===== config.mk =====
export PLATFORM = ihp-sg13g2
export DESIGN_NAME = sd_credit_rx
export DESIGN_NICKNAME = d
export VERILOG_FILES = /design/src/rtl/sd_credit_pkg.sv /design/src/rtl/sd_credit_rx.sv
export SDC_FILE = /design/constraint.sdc
export NUM_CORES = 1
export LEC_CHECK = 0
export BUFFER_PORTS_ARGS = -buffer_cell sg13g2_buf_2
export CORE_MARGIN = 17
export CORE_UTILIZATION = 51
export DETAILED_ROUTE_END_ITERATION = 8
export PLACE_DENSITY = 0.73
export SETUP_SLACK_MARGIN = 0.1
export SYNTH_ARGS = -nofsm -noshare
export SYNTH_HDL_FRONTEND = slang
export SYNTH_SLANG_ARGS = --single-unit

===== constraint.sdc =====
create_clock -name clk -period 1.1 [get_ports clk]
set_input_delay 0.165 -clock clk [delete_from_list [all_inputs] [get_ports clk]]
set_output_delay 0.165 -clock clk [all_outputs]
set_load 0.02 [all_outputs]

===== src/rtl/sd_credit_pkg.sv =====
// Link-protocol constants shared by the credit transmitter (sd_credit_tx)
// and receiver (sd_credit_rx).
package sd_credit_pkg;

    localparam int SD_DEPTH_DEFAULT  = 4;
    localparam int SD_DEPTH_MIN      = 2;
    localparam int SD_DEPTH_MAX      = 64;
    localparam int SD_CREDIT_PULSE_W = 1;

endpackage


===== src/rtl/sd_credit_rx.sv =====
// Credit-based link receiver: circular buffer of depth entries, one returned
// credit pulse per consumed entry, sticky overflow on a beat sent without credit.
module sd_credit_rx
    import sd_credit_pkg::*;
#(
    parameter int width = 8,
    parameter int depth = SD_DEPTH_DEFAULT
) (
    input  logic                         clk,
    input  logic                         reset,
    input  logic                         c_vld,
    input  logic [width-1:0]             c_data,
    output logic                         c_credit,
    output logic                         p_srdy,
    input  logic                         p_drdy,
    output logic [width-1:0]             p_data,
    output logic [$clog2(depth+1)-1:0]   occupancy,
    output logic                         overflow
);

    localparam int PTR_W = $clog2(depth);
    localparam int OCC_W = $clog2(depth+1);

    logic [width-1:0] mem_q [depth];
    logic [PTR_W-1:0] wr_q, wr_d;
    logic [PTR_W-1:0] rd_q, rd_d;
    logic [OCC_W-1:0] occ_q, occ_d;
    logic             srdy_q, srdy_d;
    logic             credit_q, credit_d;
    logic             ovf_q, ovf_d;
    logic             push, pop, full, accept;

    // Explicit wrap so non-power-of-2 depths never index past depth-1.
    function automatic logic [PTR_W-1:0] ptr_inc(input logic [PTR_W-1:0] p);
        return (p == PTR_W'(depth - 1)) ? '0 : p + PTR_W'(1);
    endfunction

    always_comb begin
        push     = c_vld;
        pop      = srdy_q && p_drdy;
        full     = (occ_q == OCC_W'(depth));
        accept   = push && (!full || pop);

        wr_d     = accept ? ptr_inc(wr_q) : wr_q;
        rd_d     = pop ? ptr_inc(rd_q) : rd_q;

        occ_d    = occ_q;
        if (accept && !pop) begin
            occ_d = occ_q + OCC_W'(1);
        end else if (!accept && pop) begin
            occ_d = occ_q - OCC_W'(1);
        end

        srdy_d   = (occ_d != '0);
        credit_d = pop;
        ovf_d    = ovf_q || (push && !accept);
    end

    always_ff @(posedge clk) begin
        if (reset) begin
            wr_q     <= '0;
            rd_q     <= '0;
            occ_q    <= '0;
            srdy_q   <= 1'b0;
            credit_q <= 1'b0;
            ovf_q    <= 1'b0;
        end else begin
            wr_q     <= wr_d;
            rd_q     <= rd_d;
            occ_q    <= occ_d;
            srdy_q   <= srdy_d;
            credit_q <= credit_d;
            ovf_q    <= ovf_d;
        end
    end

    // Storage is not reset; occupancy alone decides what is valid.
    always_ff @(posedge clk) begin
        if (accept && !reset) begin
            mem_q[wr_q] <= c_data;
        end
    end

    assign p_data    = mem_q[rd_q];
    assign p_srdy    = srdy_q;
    assign c_credit  = credit_q;
    assign occupancy = occ_q;
    assign overflow  = ovf_q;

endmodule


Word-level counts from Yosys, hierarchy flattened:

Memory sizes are Yosys's and may differ from the RTL's. A register that Yosys moved wholly into a read port is not among the register bits.
Cells that the tools add are included.

* flip-flop bits (word level): 10
* RAM bits: 32
* input port bits: 12
* memories kept: 1

Memory list
* mem_q: words 4, bits a word 8, read ports 1, clocked after memory_dff 1, write ports 1, line sd_credit_rx.sv:24 `logic [width-1:0] mem_q [depth];`

* add/subtract/negate cells: 4
* eq/ne operators: 3
* mux-type cells: 8
* reduce and logical (&&, ||, !) cells: 13

Operators by type and width (number)
* 2-bit two-way mux: 4
* 1-bit logical AND: 6
* 3-bit two-way mux: 2
* 2-bit by 1-bit adder with 2-bit output, second input constant: 2
* 2-bit == test, second input constant: 2
* 1-bit zero test: 4
* 3-bit by 1-bit adder with 3-bit output, second input constant: 1
* 3-bit == test, second input constant: 1
* 3-bit nonzero test: 1
* 3-bit by 1-bit subtractor with 3-bit output, second input constant: 1
* 1-bit logical OR: 2
* 1-bit two-way mux: 2

Depth between registers and ports, before layout:

Gate-level depths: netlist (run 1).

* depth after elaboration: 9
* gate-level depth with buffers: 6
* depth with buffers taken out: 4

Least setup slack after synthesis (run 1):

OpenSTA, ideal clock, no wires.

* kind: reg-to-reg
* from: register occ_q[0], in the netlist occupancy[0]
* to: memory mem_q[0][0]
* library setup time: 0.122 ns
* data arrival time: 1.070 ns
* data required time: 0.978 ns
* path slack: -0.092 ns
* cell stages (with the launch flop): 5
* path buffers: 0
* clock period less this slack: 1.192 ns
* path through: dfrbpq_1 > nor2_2 > and3_2 > nor4_2 > mux2_1

* word-level cells in the longest chain between the ends: 7

Ends and longest elaborated chain
* start, declared: line sd_credit_rx.sv:27 `logic [OCC_W-1:0] occ_q, occ_d;`
* start signal, assigned: line sd_credit_rx.sv:63 `occ_q <= '0;`
* start signal, assigned: line sd_credit_rx.sv:70 `occ_q <= occ_d;`
* 3-bit == test: line sd_credit_rx.sv:41 `full = (occ_q == OCC_W'(depth));`
* 1-bit zero test: line sd_credit_rx.sv:42 `accept = push && (!full || pop);`
* 1-bit logical OR: line sd_credit_rx.sv:42
* 1-bit logical AND: line sd_credit_rx.sv:42
* 1-bit logical AND: line sd_credit_rx.sv:79 `if (accept && !reset) begin`
* 1-bit two-way mux: line sd_credit_rx.sv:79
* 1-bit two-way mux (not written as such): line sd_credit_rx.sv:80 `mem_q[wr_q] <= c_data;`
* end, declared: line sd_credit_rx.sv:24

No other way between the ends.

==> results of run 1 <==
[path summary, 6_finish.rpt]
kind | cells after the start | start | to
max reg2reg | 5 | p_srdy | mem_q[1][6]
min reg2reg | 2 | overflow | overflow
max | 3 | register | p_data[5]
min | 2 | reset | overflow
[flip-flops by register name, indices dropped and copies added, names as in the netlist, named ones only]
signal,flops
overflow,1
c_credit,1
wr_q,2
p_srdy,1
occupancy,3
mem_q,32
rd_q,2
[repair_timing]
item | 4_1_cts | 5_1_grt
hold endpoints to repair | 0 | 0
setup buffers | 0 | 4
setup endpoints to repair | 20 | 42
pin swaps | 0 | 6
cloned | 0 | 0
gates resized for setup | 6 | 12
[layer usage]
metal / share of wire / global-route usage / wire (um) / vias up
Metal1: - / - / - / 714
Metal2: 0.56 / 0.154 / 3300 / 599
Metal3: 0.43 / 0.0942 / 2510 / 20
Metal4: 0.015 / 0 / 91 / 0
Metal5: 0 / 0 / 0 / -
[layout make-up]
cell class / instances / area (um2) / share of cell area
Tie cell: 44 / 319 / 0.0708
Inverter: 4 / 21.8 / 0.00483
Timing Repair Buffer: 46 / 466 / 0.103
Clock inverter: 4 / 21.8 / 0.00483
Clock buffer: 12 / 152 / 0.0338
Multi-Input combinational cell: 86 / 1370 / 0.303
Sequential cell: 44 / 2160 / 0.479
[cell families (layout without fill, tap and decap cells)]
logic type,count (synthesis),in the layout,share of synthesized area
other cells,1,44,0.00201
compound gates,12,12,0.0322
buf+inv,12,66,0.0246
flops,44,44,0.597
mux,40,40,0.245
simple gates,31,31,0.0865
xor+xnor,3,3,0.0121
[cell usage after synthesis]
cell type	n	area, um2
tiehi	1	7.26
buf_1	3	21.8
xor2_1	2	29.0
nor4_2	1	21.8
nor4_1	1	10.9
inv_1	4	21.8
o21ai_1	3	27.2
a21oi_1	7	63.5
dfrbpq_1	44	2160
nand3_1	6	54.4
nand2b_1	2	18.1
nor2_1	7	50.8
and3_2	1	12.7
a21o_1	2	25.4
nand2_2	1	10.9
xnor2_1	1	14.5
mux2_1	32	581
nor3_1	3	27.2
mux4_1	8	305
nand4_1	6	65.3
or4_1	2	29.0
buf_2	5	45.4
nor2_2	1	10.9
[critical path, cell delays in order, from the launching register on]
cell,delay [ns]
dfrbpq_1,0.19
buf_8,0.11
mux4_1,0.23
buf_2,0.10
[power by group]
part           total (mW)  switching, mW  internal, mW
sequential           2.74          0.125          2.61
clock               0.714          0.372         0.342
combinational       0.632          0.259         0.373
==> impl_metrics.csv, run 1 <==
group,metric,value,unit
synthesis,avgSynthCellArea,25.2,um2
finish,layout.cells.non_filler,240,
routing,wl_per_cell,24.6,um
synthesis,synth_warnings,1,
sta,hold_slack,0.103,ns
worst_hold_path,min_path_type,"input pin to register",
clock_network,cts_made_buffers,9,
synthesis,ys_ff_latch,44,
power,power.density,905,nW/um2
clock_network,cts_sinks,44,
floorplan,ios,26,
floorplan,nWellTaps,0,
routing,routed_via_density,5.55,
placed_design,dp.cells,220,
grt,grt_pass1_vias,1358,
synthesis,yosysSeqAreaShare,0.597,
critical_path,crit_path_start_kind,"register",
critical_path,setup.worst_path.class,"register to primary output",
finish,utilization,0.681,
finish,mostFrequentLayoutCells,"tiehi, dfrbpq_1, mux2_1",
sta,setup_viol,0,
finish,design_area,4510,um2
power,leakagePower,161,nW
sta,fin_skew,0.00564,ns
routing,drt_iter0_drc,80,
power,finalPower,4.08,mW
job,drv_cap,0,
clock_network,cts_hold_buf,0,
outcome,outcome,"finished clean",
clock_network,cts_buffer_depth,2,
finish,final_common_cell,"tiehi",
synthesis,syn_inst,143,
clock_network,path_clk_slew,0.05,ns
routing,wl,5.91,mm
synthesis,yosysUniqueCellTypes,23,
sta,max_freq,968,MHz
floorplan,die_w,118,um
floorplan,die_area,14000,um2
sta,finalSetupTns,0,ns
finish,fillers,293,
finish,diodes,0,
grt,grt_max_degree,9,
finish,finalNetCount,247,
sta,fanout_violations,0,
critical_path,worstPathArrival,0.87,ns
floorplan,fp.dieH,118,um
sta,max_slew_margin,0.932,
grt,grt_antenna_before_repair,0,
placed_design,portBuffers,25,
critical_path,path_max_fanout,8,
clock_network,clock_latency,0.22,ns
grt,overflow,0,
placed_design,place_hpwl,4.28,mm
routing,drt-pass1-iter-count,4,
sta,grt_setup_unrepaired,"yes",
floorplan,core,6630,um2
floorplan,initial_core_util,0.544,
sta,period_share,0.939,
finish,drive_above_1_share,0.221,
critical_path,end_kind,"primary output",
grt,grt_pass1_wl,9.01,mm
sta,period_minus_slack,1.03,ns
floorplan,rows,21,
placed_design,place_congestion,0.471,
clock_network,cts_tree,"done",
grt,track_usage,0.0602,
critical_path,rrSetupSlack,0.12,ns
sta,finalMaxSlewViolations,0,
placed_design,placed_cell_area,4220,um2
sta,worst_slack,0.0671,ns
placed_design,pre_cts_ws,0.0328,ns
sta,tightest_slew,0.170,ns
synthesis,synth_area,3610,um2
finish,area_growth,25.0,%
clock_network,root_buffer,"buf_4",
clock_network,htreeDepth,3,
routing,drc_errors,0,
routing,via_count,1333,
critical_path,cp.required,0.94,ns
sta,hold_viol_final,0,
routing,ant_nets,0,
power,ir_drop,4.61,mV
(Power assumes the default switching activity.)
==> inputs of run 2 (changes only) <==
--- a/config.mk
+++ b/config.mk
@@ -9,7 +9,7 @@
 export CORE_MARGIN = 17
 export CORE_UTILIZATION = 51
 export DETAILED_ROUTE_END_ITERATION = 8
-export PLACE_DENSITY = 0.73
+export PLACE_DENSITY = 0.77
 export SETUP_SLACK_MARGIN = 0.1
 export SYNTH_ARGS = -nofsm -noshare
 export SYNTH_HDL_FRONTEND = slang
==> impl_metrics.csv, run 2 (synthesized netlist as in run 1, its figures left out) <==
group,metric,value,unit
outcome,outcome,"finished clean",
finish,diodes,0,
critical_path,end_kind,"primary output",
grt,track_usage,0.0617,
floorplan,rows,21,
routing,wl,6.05,mm
power,p_switching,756,uW
floorplan,die_area,14000,um2
sta,period_share,0.932,
sta,fanout_violations,0,
sta,setup_viol,0,
finish,largest_reg_flops,32,
finish,finalNetCount,249,
clock_network,root_buffer,"buf_4",
finish,area_growth,25.3,%
placed_design,place_hpwl,4.58,mm
power,p_int,3.32,mW
sta,max_slew_margin,0.934,
finish,fillers,304,
worst_hold_path,hold_depth,2,
critical_path,worstPathArrival,0.86,ns
grt,grt_antenna_before_repair,0,
clock_network,cts_made_buffers,9,
routing,ant_nets,0,
sta,finalMaxSlewViolations,0,
clock_network,cts_tree,"done",
routing,drt-pass1-iter-count,4,
power,leakagePower,159,nW
critical_path,r2r-start,"occupancy[1]",
floorplan,fp.dieH,118,um
sta,hold_viol_final,0,
placed_design,dp.cells,220,
placed_design,portBuffers,25,
floorplan,nWellTaps,0,
job,drv_cap,0,
routing,drc_errors,0,
finish,layout.cells.non_filler,242,
routing,wl_metal2,3.49,mm
floorplan,ios,26,
critical_path,setup.worst_path.class,"register to primary output",
routing,metal3_length,2.49,mm
sta,hold_slack,0.105,ns
power,power_frac_seq,0.673,
finish,final_common_cell,"tiehi",
clock_network,path_clk_slew,0.04,ns
finish,utilization,0.682,
sta,period_minus_slack,1.03,ns
placed_design,placed_cell_area,4220,um2
power,power.density,902,nW/um2
sta,tightest_slew,0.164,ns
critical_path,reg2reg_to,"mem_q[2][0]",
routing,drt_iter0_drc,67,
routing,routed_via_density,5.63,
critical_path,path_max_fanout,8,
placed_design,pre_cts_ws,0.0195,ns
routing,metal4_length,72,um
grt,grt_pass1_vias,1393,
floorplan,initial_core_util,0.544,
grt,grt_max_degree,9,
sta,fin_skew,0.00558,ns
finish,design_area,4520,um2
finish,drive_above_1_share,0.223,
clock_network,cts_sinks,44,
worst_hold_path,min_from,"reset",
critical_path,rrSetupSlack,0.12,ns
floorplan,die_w,118,um
clock_network,clock_latency,0.23,ns
critical_path,ff2ff_path_depth,5,
grt,grt_pass1_wl,9.31,mm
power,pwr-share-clk,0.173,
floorplan,core,6630,um2
routing,via_count,1362,
routing,wl_per_cell,25.0,um
placed_design,place_congestion,0.467,
sta,worst_slack,0.0747,ns
sta,finalSetupTns,0,ns
sta,grt_setup_unrepaired,"yes",
power,ir_drop,6.01,mV
power,finalPower,4.08,mW
sta,max_freq,975,MHz
critical_path,crit_path_start_kind,"register",
finish,top_register,"mem_q",
grt,overflow,0,
critical_path,cp.required,0.94,ns
finish,mostFrequentLayoutCells,"tiehi, dfrbpq_1, mux2_1",
clock_network,cts_buffer_depth,2,
worst_hold_path,min_path_type,"input pin to register",
power,power_frac_comb,0.154,
clock_network,htreeDepth,3,
power,p_sw_frac,0.185,
==> run 2: cell count changes in the layout (fill, tap and decap cells not counted), sizes merged <==
cell / previous run / this run
buf: 58 / 60
==> run 2: timing repair <==
item / 4_1_cts / 5_1_grt
setup endpoints to repair: 37 / 41
hold buffers: 0 / 0
setup buffers: 0 / 6
resized for setup: 10 / 6
pin swaps: 1 / 5
==> run 2: per-layer routing <==
layer	vias to the layer above	part of all wire	global-route usage
Metal2	616	0.58	0.165
Metal5	-	0	0
Metal3	25	0.41	0.0912
Metal1	721	-	-
Metal4	0	0.012	0
==> run 2: how the worst max path moves through the flow <==
stage / endpoint / cells after the start / start / slack [ns]
final: p_data[5] / 3 / register / 0.07
after global routing: p_data[3] / 3 / register / 0.01
after CTS: p_data[3] / 3 / register / 0.05
after detailed placement: occupancy[2] / 7 / p_drdy / 0.02
after global placement: mem_q[0][7] / 6 / p_drdy / 0.07
after floorplan: mem_q[0][0] / 4 / occupancy[1] / 0.03
==> run 2: layout make-up <==
cell class	instances	area (um2)	share of cell area
repair buffers	48	483	0.107
inverters	4	21.8	0.00482
clock inverters	4	21.8	0.00482
tie cells	44	319	0.0706
clock buffers	12	152	0.0337
flip-flops and latches	44	2170	0.479
multi-input cells	86	1360	0.300
==> run 2: power groups by stage <==
stage | Combinational (mW) | Clock, mW | Sequential (mW)
6_report | 0.630 | 0.704 | 2.74
2_1_floorplan | 0.420 | 0 | 2.73
3_5_place_dp | 0.597 | 0 | 2.77
3_3_place_gp | 0.573 | 0 | 2.75
4_1_cts | 0.609 | 0.719 | 2.75
5_1_grt | 0.680 | 0.788 | 2.77
==> run 2: worst max-delay path: stages, from the launching register on <==
cell	delay (ns)
dfrbpq_2	0.21
buf_16	0.09
mux4_1	0.23
buf_2	0.10
==> inputs of run 3 (changes only) <==
--- a/config.mk
+++ b/config.mk
@@ -7,9 +7,9 @@
 export LEC_CHECK = 0
 export BUFFER_PORTS_ARGS = -buffer_cell sg13g2_buf_2
 export CORE_MARGIN = 17
-export CORE_UTILIZATION = 51
+export CORE_UTILIZATION = 40
+export CTS_CLUSTER_SIZE = 8
 export DETAILED_ROUTE_END_ITERATION = 8
-export PLACE_DENSITY = 0.77
 export SETUP_SLACK_MARGIN = 0.1
 export SYNTH_ARGS = -nofsm -noshare
 export SYNTH_HDL_FRONTEND = slang
==> impl_metrics.csv, run 3 (synthesized netlist as in run 1, its figures left out) <==
group,metric,value,unit
outcome,outcome,"finished clean",
finish,finalNetCount,244,
grt,overflow,0,
floorplan,initial_core_util,0.421,
clock_network,path_clk_slew,0.05,ns
grt,grt_max_degree,9,
sta,period_share,0.934,
critical_path,path_max_fanout,8,
critical_path,setup.worst_path.class,"register to primary output",
floorplan,die_w,129,um
sta,fin_skew,0.00641,ns
clock_network,cts_buffer_depth,2,
critical_path,cp_cell_sequence,"buf_8 > mux4_1 > buf_2",
routing,drt-pass1-iter-count,3,
routing,via_count,1266,
finish,mostFrequentLayoutCells,"tiehi, dfrbpq_1, mux2_1",
sta,grt_setup_unrepaired,"yes",
routing,metal3_length,2.49,mm
power,ir_drop,5.18,mV
finish,diodes,0,
clock_network,clock_latency,0.22,ns
finish,area_growth,23.3,%
placed_design,portBuffers,25,
finish,fillers,491,
worst_hold_path,min_path_type,"input pin to register",
critical_path,r2r-start,"p_srdy",
job,drv_cap,0,
critical_path,crit_buf_inv,2,
clock_network,cts_sinks,44,
routing,metal4_length,2,um
routing,wl,5.48,mm
clock_network,cts_made_buffers,9,
finish,design_area,4450,um2
routing,drt_iter0_drc,37,
floorplan,ios,26,
sta,period_minus_slack,1.03,ns
floorplan,core,8580,um2
placed_design,place_congestion,0.486,
critical_path,slowest_stage,"mux4_1",
routing,wl_metal2,2.99,mm
finish,multi_input_area,1360,um2
routing,wl_per_cell,23.1,um
sta,tightest_slew,0.159,ns
critical_path,slowest_delay,0.24,ns
power,power.density,906,nW/um2
sta,setup_viol,0,
clock_network,root_buffer,"buf_4",
placed_design,pre_cts_ws,0.0382,ns
critical_path,worstPathArrival,0.86,ns
grt,grt_pass1_vias,1372,
worst_hold_path,min_from,"c_data[1]",
sta,finalMaxSlewViolations,0,
routing,ant_nets,0,
routing,routed_via_density,5.34,
sta,fanout_violations,0,
finish,area.sequential,2160,um2
floorplan,rows,24,
sta,worst_slack,0.0728,ns
critical_path,end_kind,"primary output",
floorplan,fp.dieH,129,um
sta,hold_viol_final,0,
sta,hold_slack,0.150,ns
sta,max_freq,974,MHz
placed_design,placed_cell_area,4230,um2
critical_path,cp_top_family,"multiplexers",
routing,top_layer_used,"Metal4",
grt,track_usage,0.0488,
sta,max_slew_margin,0.937,
grt,grt_antenna_before_repair,0,
finish,top_register,"mem_q",
placed_design,place_hpwl,4.03,mm
floorplan,nWellTaps,0,
clock_network,cts_tree,"done",
floorplan,die_area,16600,um2
clock_network,htreeDepth,3,
sta,finalSetupTns,0,ns
routing,drc_errors,0,
finish,largest_reg_flops,32,
finish,drive_above_1_share,0.207,
power,leakagePower,278,nW
power,finalPower,4.03,mW
grt,grt_pass1_wl,8.58,mm
critical_path,crit_path_start_kind,"register",
finish,final_common_cell,"tiehi",
critical_path,cp.required,0.94,ns
-- run 3: cell types whose count changed in the layout (fill, tap and decap cells not counted), sizes merged --
cell  before  now
buf       60   55
-- run 3: where the power goes --
part           total [mW]  internal, mW  switching [mW]
combinational       0.594         0.350           0.244
clock               0.701         0.342           0.359
sequential           2.74          2.61           0.121
-- run 3: per-stage QoR --
stage / instances / util
6_report: 237 / 0.519
5_1_grt: 237 / 0.519
4_1_cts: 235 / 0.514
3_5_place_dp: 219 / 0.493
3_3_place_gp: 219 / 0.493
2_1_floorplan: 186 / -
-- run 3: worst paths after layout --
check | cells after the start | slack (ns) | to
worst min register to register | 2 | 0.29 | overflow
worst min-delay path | 2 | 0.15 | mem_q[0][1]
worst max-delay path | 3 | 0.07 | p_data[6]
worst max register to register | 5 | 0.15 | mem_q[0][6]
-- run 3: what timing repair did --
action,in CTS,in global routing
setup buffers,0,2
pin swaps,0,4
hold buffers,0,0
setup endpoints to repair,13,40
gates resized for setup,3,5
-- run 3: layout make-up --
cell class,instances,area share
Sequential cell,44,0.486
Multi-Input combinational cell,86,0.305
Timing Repair Buffer,43,0.0934
Tie cell,44,0.0717
Clock buffer,12,0.0342
Clock inverter,4,0.00489
Inverter,4,0.00489
-- run 3: layer usage --
| metal | vias up | track usage |
|---|---|---|
| Metal1 | 713 | - |
| Metal2 | 551 | 0.113 |
| Metal3 | 2 | 0.0849 |
| Metal4 | 0 | 0 |
| Metal5 | - | 0 |
